File: src/rtl/branch_target_buffer.sv
// ---------------------------------------------------------------------------
// branch_target_buffer
//   Direct-mapped branch target buffer with 2-bit saturating direction
//   counters. The fetch side looks up a PC and receives a registered
//   prediction one cycle later; the execute side trains the table with
//   resolved branches. Lookups always observe the table contents from before
//   any same-cycle update or flush (read-before-write).
//
// Ports
//   clk          sole clock, rising edge
//   rst_n        asynchronous active-low reset
//   lookup_en    fetch-side lookup request
//   lookup_pc    fetch PC to look up
//   pred_valid   registered: a lookup was issued in the previous cycle
//   pred_taken   registered: lookup hit and counter predicts taken
//   pred_target  registered: predicted target, 0 when not taken
//   upd_en       resolved branch update request
//   upd_pc       PC of the resolved branch
//   upd_taken    resolved outcome
//   upd_target   resolved target
//   flush        synchronous invalidate of every entry
//   hit_count    saturating count of lookups that hit
// ---------------------------------------------------------------------------
module branch_target_buffer #(
    parameter int ENTRIES = 8,
    parameter int IDXW    = 3
) (
    input  logic        clk,
    input  logic        rst_n,
    input  logic        lookup_en,
    input  logic [31:0] lookup_pc,
    output logic        pred_valid,
    output logic        pred_taken,
    output logic [31:0] pred_target,
    input  logic        upd_en,
    input  logic [31:0] upd_pc,
    input  logic        upd_taken,
    input  logic [31:0] upd_target,
    input  logic        flush,
    output logic [15:0] hit_count
);

    localparam int TAGW = 32 - IDXW - 2;

    // Counter arithmetic: 0/1 predict not-taken, 2/3 predict taken.
    function automatic logic [1:0] ctr_inc(input logic [1:0] c);
        return (c == 2'b11) ? c : c + 2'd1;
    endfunction

    function automatic logic [1:0] ctr_dec(input logic [1:0] c);
        return (c == 2'b00) ? c : c - 2'd1;
    endfunction

    // Table state
    logic [ENTRIES-1:0] valid_q, valid_d;
    logic [TAGW-1:0]    tag_q    [ENTRIES];
    logic [TAGW-1:0]    tag_d    [ENTRIES];
    logic [31:0]        target_q [ENTRIES];
    logic [31:0]        target_d [ENTRIES];
    logic [1:0]         ctr_q    [ENTRIES];
    logic [1:0]         ctr_d    [ENTRIES];

    // Output / statistics state
    logic        pred_valid_q, pred_valid_d;
    logic        pred_taken_q, pred_taken_d;
    logic [31:0] pred_target_q, pred_target_d;
    logic [15:0] hit_count_q, hit_count_d;

    // Lookup decode against the current (pre-update) table
    logic [IDXW-1:0] lk_idx;
    logic [TAGW-1:0] lk_tag;
    logic            lk_hit;
    logic            lk_taken;

    // Update decode
    logic [IDXW-1:0] up_idx;
    logic [TAGW-1:0] up_tag;
    logic            up_hit;

    always_comb begin
        lk_idx   = lookup_pc[IDXW+1:2];
        lk_tag   = lookup_pc[31:IDXW+2];
        lk_hit   = valid_q[lk_idx] && (tag_q[lk_idx] == lk_tag);
        lk_taken = lk_hit && ctr_q[lk_idx][1];

        up_idx   = upd_pc[IDXW+1:2];
        up_tag   = upd_pc[31:IDXW+2];
        up_hit   = valid_q[up_idx] && (tag_q[up_idx] == up_tag);
    end

    // Prediction outputs and hit statistics
    always_comb begin
        pred_valid_d  = lookup_en;
        pred_taken_d  = lookup_en && lk_taken;
        pred_target_d = (lookup_en && lk_taken) ? target_q[lk_idx] : 32'h0;

        hit_count_d = hit_count_q;
        if (lookup_en && lk_hit && (hit_count_q != 16'hFFFF)) begin
            hit_count_d = hit_count_q + 16'd1;
        end
    end

    // Table next state. Flush only drops valid bits and wins over an update;
    // counters and targets are kept so only the valid bit gates reuse.
    always_comb begin
        valid_d  = valid_q;
        tag_d    = tag_q;
        target_d = target_q;
        ctr_d    = ctr_q;

        if (flush) begin
            valid_d = '0;
        end else if (upd_en) begin
            if (up_hit) begin
                if (upd_taken) begin
                    ctr_d[up_idx]    = ctr_inc(ctr_q[up_idx]);
                    target_d[up_idx] = upd_target;
                end else begin
                    ctr_d[up_idx]    = ctr_dec(ctr_q[up_idx]);
                end
            end else if (upd_taken) begin
                // Allocate or replace the aliasing entry as weakly taken.
                valid_d[up_idx]  = 1'b1;
                tag_d[up_idx]    = up_tag;
                target_d[up_idx] = upd_target;
                ctr_d[up_idx]    = 2'b10;
            end
            // Not-taken miss leaves the table untouched.
        end
    end

    always_ff @(posedge clk or negedge rst_n) begin
        if (!rst_n) begin
            valid_q       <= '0;
            tag_q         <= '{default: '0};
            target_q      <= '{default: '0};
            ctr_q         <= '{default: 2'b01};
            pred_valid_q  <= 1'b0;
            pred_taken_q  <= 1'b0;
            pred_target_q <= 32'h0;
            hit_count_q   <= 16'h0;
        end else begin
            valid_q       <= valid_d;
            tag_q         <= tag_d;
            target_q      <= target_d;
            ctr_q         <= ctr_d;
            pred_valid_q  <= pred_valid_d;
            pred_taken_q  <= pred_taken_d;
            pred_target_q <= pred_target_d;
            hit_count_q   <= hit_count_d;
        end
    end

    assign pred_valid  = pred_valid_q;
    assign pred_taken  = pred_taken_q;
    assign pred_target = pred_target_q;
    assign hit_count   = hit_count_q;

endmodule

File: config.mk
export PLATFORM = ihp-sg13g2
export DESIGN_NAME = branch_target_buffer
export DESIGN_NICKNAME = d
export VERILOG_FILES = /design/src/rtl/branch_target_buffer.sv
export SDC_FILE = /design/constraint.sdc
export NUM_CORES = 1
export LEC_CHECK = 0
export ABC_AREA = 0
export BUFFER_PORTS_ARGS = -buffer_cell sg13g2_buf_2
export CAP_MARGIN = 20
export CORE_MARGIN = 20
export CORE_UTILIZATION = 45
export CTS_BUF_LIST = sg13g2_buf_16
export CTS_CLUSTER_SIZE = 5
export DETAILED_ROUTE_END_ITERATION = 12
export PLACE_DENSITY = 0.64
export SETUP_SLACK_MARGIN = 0.02
export SYNTH_ARGS = -nofsm -noshare
export SYNTH_HDL_FRONTEND = slang
export SYNTH_SLANG_ARGS = --single-unit
File: constraint.sdc
create_clock -name clk -period 4.6 [get_ports clk]
set_input_delay 0.23 -clock clk [delete_from_list [all_inputs] [get_ports clk]]
set_output_delay 0.23 -clock clk [all_outputs]
set_load 0.005 [all_outputs]
==> results.txt, run 1 <==
- Status: finished, violations left
* Violated checks: fanout limit
- Peak supply drop: between 3 and 4 mV
- Total DRC errors in the routed layout: 0
- The setup check on the worst reg-to-reg path leaves a slack of 1.80 ns.
- Summing the sequential cell areas from Yosys gives 53.24% of the chip area.
- The max-fanout violation count is 1.
* Via count of the first global-routing pass: 18610
- Class of the tightest hold or removal check: in2reg
- Number of nets with antenna violations after routing: 0
* Dpl hpwl: around 73000 µm
- Cells after Synth: 1948
- Endpoint type of the worst setup path: flop
- Setup Viol. Count Final: 0
- Tap insertion was completed with 0 tapcells.
* Overall die area: between 100000 and 150000 µm²
* Detailed-route wire length per cell: about 43 µm
- Timing would allow up to 292.1 MHz.
* RSZ-0062 raised after global routing: false
- TritonCTS built the clock tree.
- Once placement completed, the tool counted placed cells totaling 2174.
- Pin slew with the least headroom to its limit: 0.6515 ns
- Layout overhead on the synthesized area: 12.58%
- Ratio of cells with drive above 1 in the final layout: 12.58%
- Clock insertion delay at the later pin of the skew report: 0.35 ns
- Gp weighted congestion: 0.4874
- Non-filler cells in the finished layout: ~2300
- Max transition margin: 74.02%
- For this run the aggregate overflow at the end of global routing stands at 0.
* Area of the mapped netlist: roughly 50000 µm²
* Setup total negative slack: 0 ns
- Library cell occupying the most area in the post-synthesis netlist: sg13g2_dfrbpq_1
- Clock-pin slew reported for the worst setup and hold paths after clock tree synthesis: 0.02 ns
- Synthesized area per cell: 25.79 µm²
* First drt pass iteration count: 5
- Fin crit share: 74.42%
* CTS root buffer: sg13g2_buf_16
- The number of antenna violations at the first check in global routing was 0.
- R2R Path Start: tag_q[136]
- Worst Setup Slack post-DPL: 0.8546 ns
* Worst Clk Skew: roughly 0.016 ns
- PD cells: between 200 and 300 nW/µm²
- Data arrival time of the worst path: 3.65 ns
- P_leak: roughly 3800 nW
- Count of maximum capacitance violations: 0
- The worst path needs 3.423 ns of the cycle, external delays included.
- The startpoint identified for the worst hold timing path is upd_pc[9].
- In this run the count of I/O pins placed on the die edge is 152.
- Number of buffers inserted during clock tree synthesis: 127
* Synthesized flop and latch total: 546
* Resized cells post-CTS: 0
* GRT Total Usage: a little under a tenth
- Post-Route Hold Slack: 0.1108 ns
- Max-slew violation count: 0
- Worst reg-to-reg path cell count: 10
- From left edge to right edge, the die measures 374.1 µm.
- In this run the core area contains 87 standard-cell rows.
* Data required time of the critical path: 4.82 ns
* Crit path max fanout: 8
* Floorplan Core Area: 109700 µm²
- Capture instance of the worst register-to-register path: tag_q[2]
- Category of the most critical setup path: in2reg
* Cells taking the most area after synthesis: sg13g2_dfrbpq_1 53%, sg13g2_mux2_1 20%, sg13g2_mux4_1 11%
* Final antenna diode count: 0
- Number of hold-slack violations in the final timing report: 0
- First-iteration detailed-routing DRC count: just over 700
- The clock tree synthesis step divided the H-tree into 4 levels.
* Number of sinks driven by the clock tree: ~550
- Synthesized netlist net count: 2050
- End point of the worst hold path: tag_q[139]
- Using the TritonRoute via totals, the vias-per-cell ratio works out to 7.337.
* Netlist cell types: 35
* Maximum number of pins on one net before global-route repair: 17
* Warning count from the yosys run: 1
- STA classifies the critical path startpoint as a primary input.
- The count of buffers added on input and output ports is 147.
* Cell depth of the worst hold path: 2
- DIE HEIGHT: 374.1 µm
- Worst setup slack after layout: 1.177 ns
* Share of the synthesized area in the top cell type: 53.24%
- Number of vias after detailed routing: 16920
* Final net count: 2406
- The first global-routing pass estimated roughly 150000 µm of wire.
- Drt total wl: 99300 µm
- Clock Path Buffers: 3
- For this configuration, the core starts out at a cell density of 45.80%.
## cells in the mapped netlist (all sizes together)
| cell type | number |
|---|---|
| dfrbpq | 546 |
| a21o | 3 |
| mux4 | 148 |
| nand2b | 25 |
| mux2 | 551 |
| inv | 26 |
| buf | 206 |
| and3 | 2 |
| nor3 | 11 |
| xnor2 | 53 |
| nor2 | 85 |
| a221oi | 12 |
| a21oi | 45 |
| nand4 | 25 |
| or2 | 5 |
| and2 | 27 |
| o21ai | 20 |
| nor2b | 47 |
| nand3 | 17 |
| nand2 | 30 |
| or4 | 3 |
| nand3b | 2 |
| nor4 | 8 |
| a22oi | 36 |
| and4 | 5 |
| xor2 | 10 |
## cell usage in the layout (no fill, tap or decap), types with 45 or more instances in the layout
master and n:
sg13g2_a21oi_1 45, sg13g2_buf_1 282, sg13g2_buf_16 129, sg13g2_buf_2 150, sg13g2_dfrbpq_1 546, sg13g2_mux2_1 551, sg13g2_mux4_1 148, sg13g2_nor2_1 85
sg13g2_nor2b_1 45, sg13g2_xnor2_1 53
## where the power goes
part | switching [mW] | total, mW | internal [mW]
clock network | 1.69 | 5.75 | 4.06
registers | 0.345 | 7.84 | 7.50
logic | 0.550 | 1.43 | 0.882
total | 2.58 | 15.0 | 12.4
## worst max-delay path by stage
stage	startpoint	to	slack [ns]	cells past startpoint
floorplan	upd_pc[4]	tag_q[118]	2.73	13
global placement	upd_pc[3]	tag_q[145]	0.94	14
detailed placement	upd_pc[3]	tag_q[11]	0.85	13
CTS	upd_pc[3]	tag_q[2]	1.25	13
global route	upd_pc[3]	tag_q[2]	1.04	13
finish	upd_pc[3]	tag_q[2]	1.18	13
## registers in the layout (all words and copies together), names as in the netlist
name	count
target_q	256
tag_q	216
pred_target	32
ctr_q	16
hit_count	16
valid_q	8
pred_taken	1
pred_valid	1
## cell families (layout without fill, tap and decap cells)
kind of cell / Yosys count / count (layout) / synth area share (%)
xor gates and xnor gates: 63 / 63 / 1.820
DFF: 546 / 546 / 53.24
and+or+nand+nor: 292 / 292 / 5.229
AOI/OAI and AO/OA: 116 / 116 / 2.374
muxes: 699 / 699 / 31.12
buffers and inverters: 232 / 590 / 6.212
## layer usage
metal   share of wire [%]  up-vias  routed length, µm  global-route usage (%)
Metal4                1.5        0               1463                 0.04822
Metal5                  0        -                  0                       0
Metal2                 51     8271              50980                   21.63
Metal1                  -     8416                  -                       -
Metal3                 47      233              46860                   15.55
## timing repair
| item | 4_1_cts | 5_1_grt |
|---|---|---|
| hold buffers | 1 | 0 |
| setup buffers | 0 | 0 |
| endpoints found under the hold margin | 1 | 0 |
## worst max-delay path: stages
cell and delay (ns):
sg13g2_buf_2 0.14, sg13g2_buf_1 0.22, sg13g2_buf_1 0.34, sg13g2_buf_1 0.32
sg13g2_mux4_1 0.17, sg13g2_nand2b_1 0.10, sg13g2_a22oi_1 0.12, sg13g2_or4_1 0.29
sg13g2_nor4_2 0.29, sg13g2_nand3_1 0.39, sg13g2_nand2_1 0.38, sg13g2_buf_1 0.39
sg13g2_mux2_1 0.24
## per-stage QoR
| step | power, mW | utilization, % | cell area, µm² |
|---|---|---|---|
| CTS | 15.04 | 51.56 | 56560 |
| finish | 15.02 | 51.56 | 56560 |
| detailed placement | 9.301 | 46.19 | 50680 |
| floorplan | 8.886 | - | 50240 |
| global route | 15.41 | 51.56 | 56560 |
| global placement | 9.255 | 46.19 | 50680 |
## area by class of cell
type / count / area [µm²]
clock buffers: 129 / 5851
clock inverters: 2 / 16.33
fillers: 5608 / 53150
inverters: 26 / 148.8
multi-input cells: 1170 / 20370
flip-flops and latches: 546 / 26750
repair buffers: 433 / 3424
(Power assumes the default switching activity.)
==> inputs of run 2 (changes only) <==
- clock period: 4.6 -> 3.3 ns (I/O delays scaled with it)
==> results.txt, run 2 (synthesized netlist as in run 1, its figures left out) <==
* Floorplan die width: 374.1 µm
- Initial antenna violation count: 0
* Data arrival time of the worst path: 2.90 ns
- Effective utilization at floorplan: a little under half
* Clock-pin slew reported for the worst setup and hold paths after clock tree synthesis: 0.02 ns
* Pin slew with the least headroom to its limit: 0.4424 ns
- Summed over all failing endpoints, the final setup total negative slack is 0 ns.
- Area of all placed cells without fillers: 57290 µm²
* Detailed-route wire length per cell: 43.00 µm
- At the later pin of the worst-skew pair, clock insertion delay measures around 0.35 ns.
* Fill cells: 5526
* Violated checks: fanout limit
- Measured against its own limit, the worst slew margin works out to 82.36%.
- Detailed placement finished with a half-perimeter wire length of between 70000 and 80000 µm.
- Ratio of cells with drive above 1 in the final layout: 14.94%
- The register with the most flip-flops in the layout has 256 of them.
- Post-DR vias/cell: 7.281
- Core Rows: 87
* Final antenna diode count: 0
* Number of sinks driven by the clock tree: 546
- The slowest stage of the critical path is the sg13g2_nand2b_1 cell.
- Peak supply drop: 4.365 mV
* Number of max-fanout violations in the final report: 1
- Wire length of the first global-routing pass: between 100000 and 150000 µm
- Via count of the first global-routing pass: 18920
- In this run, post-CTS repair resized a total of 0 instances.
* Layout overhead on the synthesized area: 14.04%
- Gp weighted congestion: around 0.48
- In the layout the commonest cells are 551 x sg13g2_mux2_1, 546 x sg13g2_dfrbpq_1, 257 x sg13g2_buf_1, 170 x sg13g2_buf_2, 148 x sg13g2_mux4_1.
- Overall die area: 140000 µm²
- Final net count: around 2400
* Status: finished, violations left
- Fin crit share: 81.64%
- Maximum number of pins on one net before global-route repair: 17
- Flop-to-flop setup slack: between 0.8 and 0.9 ns
- Number of hold-slack violations in the final timing report: 0
- Total overflow reported by the global router: 0
- Element type at the critical path start: primary input
- In this run the worst hold path is classified as in2reg.
- For this design, the CTS-stage hold fixing added 2 buffers.
* Number of buffers inserted during clock tree synthesis: around 130
- Max-cap violations in this run came to 0.
* CTS root buffer: sg13g2_buf_16
- The first TritonRoute pass finished after 5 iterations.
- Setup Viol. Count Final: 0
* Total DRC errors in the routed layout: 0
- The worst setup path is captured at a flop.
- Largest register by flop count: target_q
- For this block, the via count after detailed routing is 17050.
* RSZ-0062 raised after global routing: false
- The worst path needs approximately 2.7 ns of the cycle, external delays included.
* Worst Setup Slack post-DPL: 0.2774 ns
- Traced cell by cell, the critical path runs through buf_2, buf_1, buf_1, mux4_1, mux2_1, xnor2_1, nand4_1, nor3_1, nand3_1, nand2b_1, buf_2, nor3_1, xor2_1.
- Boundary Pins: 152
- PD cells: 366.1 nW/µm²
* Worst setup slack after layout: 0.6057 ns
- The final-report max-slew violation count was 0.
* First-iteration detailed-routing DRC count: 669
- TritonCTS built the clock tree.
* P_leak: 3769 nW
* FMAX: 371.2 MHz
* Number of nets with antenna violations after routing: 0
- STA puts the critical path data required time at roughly 3.5 ns.
- Post-CTS repair timing setup buffer count: 0
- In this run the standard cell core region covers 109700 µm².
* DIE HEIGHT: 374.1 µm
* Most common cell after layout, fill and taps aside: sg13g2_mux2_1
- N_taps: 0
* Drt total wl: 100700 µm
- Worst Clk Skew: 0.01135 ns
- Counting along the longest clock path gives a buffer depth of 3.
- The worst setup path is of the in2reg kind.
- Crit path max fanout: 8
- The H-tree generated during clock tree synthesis spans 4 levels.
- Across every metal layer, demand over resource in global routing totals under 10%.
- IO Port Bufs: 147
- Critical Path Max Stage Delay: between 0.3 and 0.4 ns
* Post-DP Area: roughly 51000 µm²
[run 2: metal layers]
layer	vias up	routed length [µm]	track usage (%)
Metal5	-	15	0
Metal4	2	1866	0.1507
Metal3	258	47050	15.80
Metal2	8287	51780	21.86
Metal1	8506	-	-
[run 2: cell type report]
type	instances	area (µm²)	area share, %
multi-input cells	1170	20370	35.56
clock buffers	129	5851	10.21
inverters	26	148.8	0.2597
repair buffers	469	4157	7.255
clock inverters	2	16.33	0.02850
flip-flops and latches	546	26750	46.69
[run 2: metrics by stage]
step           util [%]  power, mW  std cells  hold WS (ns)
6_report          52.22      20.97       2342       0.06751
5_1_grt           52.22      21.53       2342      0.004009
4_1_cts           52.22      21.02       2342     0.0001254
3_5_place_dp      46.85      12.99       2209        0.2756
3_3_place_gp      46.85      12.91       2209        0.2763
2_1_floorplan         -      12.39       1948        0.1972
[run 2: final timing paths]
kind | from | endpoint | depth (start not counted)
setup / recovery | lookup_pc[4] | hit_count[5] | 13
hold reg to reg | hit_count[2] | hit_count[2] | 1
max in group asynchronous | rst_n | tag_q[164] | 5
min in group asynchronous | rst_n | ctr_q[3] | 2
hold / removal | upd_target[2] | target_q[162] | 2
setup reg to reg | tag_q[88] | tag_q[121] | 10
[run 2: where the power goes]
group	internal (mW)	total (mW)	switching, mW
registers	10.5	10.9	0.480
logic	1.24	2.02	0.779
clock network	5.65	8.02	2.36
[run 2: worst max-delay path, delay by kind of cell]
kind	cells	cell delay, ns
buf+inv	4	0.86
xor+xnor	2	0.37
simple gates	5	1.10
mux	2	0.39
==> inputs of run 3 (changes only) <==
- ABC_AREA: 0 -> 1
- PLACE_DENSITY: 0.64 -> 0.63
- clock period: 3.3 -> 2.6 ns (I/O delays scaled with it)
==> results.txt, run 3 <==
- The flow ran to the end, but the final reports show violations.
- The checks that failed: fanout limit.
- Sequential elements use between 40% and 50% of the synthesized area.
- Dividing the detail-routed wire length by the instance count gives just under 30 µm.
- Main combinational cell family by area after synthesis: simple AND/OR/NAND/NOR gates
- The largest total area in the synthesized netlist belongs to sg13g2_dfrbpq_1.
* Worst reg-to-reg path cell count: 16
* Pin slew with the least headroom to its limit: 0.4420 ns
* N_taps: 0
- Leading cell types in the layout, fill and taps excluded: 930 x sg13g2_nand2_1, 546 x sg13g2_dfrbpq_1, 450 x sg13g2_a21oi_1, 428 x sg13g2_o21ai_1, 420 x sg13g2_buf_1
- FMAX: 432.6 MHz
* Simple-gate share of the synthesized area: 25.46%
* Number of hold-slack violations in the final timing report: 0
* Capture instance of the worst register-to-register path: tag_q[202]
- The clock passes through at most 3 buffers.
- R2R Path Start: tag_q[212]
- The area growth from synthesis to layout is 16.56%.
* Area of the multi-input gates: roughly 23000 µm²
- By instance count, the leading cell after synthesis is sg13g2_nand2_1.
* Most common cell after layout, fill and taps aside: sg13g2_nand2_1
* Max transition margin: 82.37%
- Once the clock tree was built, the resizer swapped 0 gates to a different size.
- RSZ-0062 raised after global routing: false
- The max-fanout violation count is 1.
* Post-DR vias/cell: 6.302
* Clock-pin slew reported for the worst setup and hold paths after clock tree synthesis: 0.02 ns
* Cells after Synth: between 3000 and 4000
- Slowest cell on the critical path: sg13g2_buf_1
- For this run, the post-layout net count is ~4400.
* Number of sinks driven by the clock tree: 546
* Warning count from the yosys run: 1
- Of all nets on the critical path, the largest fanout is 8.
- Once the clock tree was built, the setup fixing pass inserted 0 buffers.
- Across every metal layer, demand over resource in global routing totals 10.71%.
- Final min period: 2.312 ns
* Cells taking the most area after synthesis: sg13g2_dfrbpq_1 49%, sg13g2_nand2_1 12%, sg13g2_a21oi_1 7.5%
- In this design, the stage delay of the slowest critical-path cell is 0.23 ns.
* First drt pass iteration count: 5
- The startpoint identified for the worst hold timing path is upd_en.
- The register with the most flip-flops in the layout has 256 of them.
* Cell depth of the worst hold path: 4
- Most used flip-flop cell after synthesis: sg13g2_dfrbpq_1
- Data arrival time of the worst path: ~2.5 ns
- Launch point of the critical path: upd_pc[2]
- For this run, design rule violations remaining after detail routing come to 0.
* Peak supply drop: 21.63 mV
- 152 I/O pins were placed.
- Total overflow reported by the global router: 0
* Via count of the first global-routing pass: around 27000
- Number of buffers inserted during clock tree synthesis: 127
- Summing internal, switching and leakage power gives 26.93 mW.
- The tool flagged a number of max-cap violations equal to 0.
- The critical path in this run is classified as in2reg.
* Final antenna diode count: 0
- Dpl hpwl: 95640 µm
- Among the stages of the critical path, the cell type that occurs most often is sg13g2_nand2_1.
- Maximum number of pins on one net before global-route repair: 17
- Area of all placed cells without fillers: about 63000 µm²
* Core Rows: 90
- Setup Viol. Count Final: 0
* Post-synthesis mux area share: 0.1007%
- Floorplan die width: between 300 and 400 µm
- The synthesized design devotes to its leading area cell type 49.47% of total area.
- Drt total wl: 125800 µm
- IO Port Bufs: approximately 150
- Leading post-synthesis cells by instance count: 930 x sg13g2_nand2_1, 546 x sg13g2_dfrbpq_1, 450 x sg13g2_a21oi_1, 428 x sg13g2_o21ai_1, 380 x sg13g2_nor2_1
* Post-DP Area: between 50000 and 60000 µm²
- Effective utilization at floorplan: 45.93%
* Synthesized flop and latch total: approximately 550
* Total of hold buffers inserted after clock tree synthesis: 33
- CTS tree: done
- PD cells: roughly 430 nW/µm²
- The core region is approximately 120000 µm².
- P_leak: 3820 nW
* Area of the mapped netlist: 54070 µm²
* Flop-to-flop setup slack: between 0.4 and 0.5 ns
- The number of antenna violations at the first check in global routing came to 0.
* DIE HEIGHT: 386.7 µm
* Class of the tightest hold or removal check: in2reg
- Compound-gate portion of the synthesized area: 15.68%
- Fill cells: ~6600
- Data required time of the critical path: between 2 and 3 ns
* Number of nets with antenna violations after routing: 0
- First-iteration detailed-routing DRC count: 1392
- The number of nets handed over by synthesis was roughly 3900.
- The worst setup path is captured at a flop.
- At the end of routability-driven placement, the weighted congestion stood at 0.5031.
* Overall die area: 149500 µm²
- Counting distinct cell types in the post-synthesis netlist gives 32.
- CTS root buffer: sg13g2_buf_16
* Clock insertion delay at the later pin of the skew report: ~0.36 ns
* Ratio of cells with drive above 1 in the final layout: 9.915%
- Post-synthesis xor/xnor area fraction: 0.6711%
- Walking the worst path, the cells encountered are buf_2, buf_1, nand2_1, buf_2, o21ai_1, nor2_1, nand2_1, nand2_1, nand2_1, nor2_1, nand3_1, nor2_2, nand2_2, buf_1, nand2_1, buf_4, buf_1, nand2_1, o21ai_1.
* Fin crit share: 88.91%
* Worst Clk Skew: about 0.025 ns
- End point of the worst hold path: valid_q[3]
- The first global-routing pass estimated 188900 µm of wire.
- STA classifies the critical path startpoint as a primary input.
- A synthesized cell averages 14.35 µm².
- The final-report max-slew violation count is 0.
* Sequential Area: between 20000 and 30000 µm²
* Largest register by flop count: target_q
- Number of vias after detailed routing: 27330
- In this run the number of H-tree levels came out at 4.
==> run 3: cell count changes in the layout (fill, tap and decap cells not counted), sizes merged, moves of 39 or more <==
cell and delta:
inv +205, nand2b +75, o21ai +408, nand2 +929, mux4 -148, xnor2 -39, a21oi +405, nand3 +250
nor2 +298, buf +209, mux2 -548
==> run 3: worst max-delay path by stage <==
stage	endpoint	slack [ns]	cells after the start
floorplan	hit_count[12]	0.82	19
global placement	pred_target[19]	0.03	18
detailed placement	tag_q[199]	-0.05	22
CTS	tag_q[199]	0.33	22
global route	tag_q[202]	0.12	21
finish	tag_q[202]	0.29	19
==> run 3: stage by stage <==
step / cells / setup TNS [ns] / utilization [%] / setup WS (ns) / hold WS (ns)
floorplan: 3767 / 0 / - / 0.8225 / 0.1622
global placement: 4173 / 0 / 48.09 / 0.02961 / 0.2659
detailed placement: 4173 / -0.7011 / 48.09 / -0.05055 / 0.2634
CTS: 4337 / 0 / 53.53 / 0.3331 / 0.05945
global route: 4337 / 0 / 53.53 / 0.1190 / 0.1227
finish: 4337 / 0 / 53.53 / 0.2883 / 0.1314
==> run 3: layout make-up <==
class,count,share of cell area (%)
multi-input cells,2720,35.96
clock buffers,129,9.284
inverters,231,2.021
clock inverters,2,0.02591
flip-flops and latches,546,42.44
repair buffers,709,10.27
==> run 3: metal layers <==
layer   vias to the layer above  global-route usage, %  wire length [µm]  part of all wire, %
Metal1                    13890                      -                 -                    -
Metal2                    12750                  25.34             62340                   50
Metal3                      686                  17.97             58170                   46
Metal4                        8                 0.2416              5179                  4.1
Metal5                        -                      0                68                0.054
==> run 3: worst max-delay path: cells and delay by family <==
kind / cells / cell delay, ns
AOI/OAI and AO/OA: 2 / 0.12
buffers and inverters: 6 / 1.04
and+or+nand+nor: 11 / 1.23
==> run 3: power breakdown <==
| part | switching, mW | total, mW | internal, mW |
|---|---|---|---|
| clock | 3.07 | 10.2 | 7.18 |
| sequential | 0.617 | 14.0 | 13.4 |
| combinational | 1.58 | 2.65 | 1.08 |
==> run 3: kinds of logic after synthesis <==
family | after synthesis
AND/OR/NAND/NOR | 1767
flip-flops | 546
XOR/XNOR | 25
buffers and inverters | 501
AO/OA/AOI/OAI | 925
multiplexers | 3
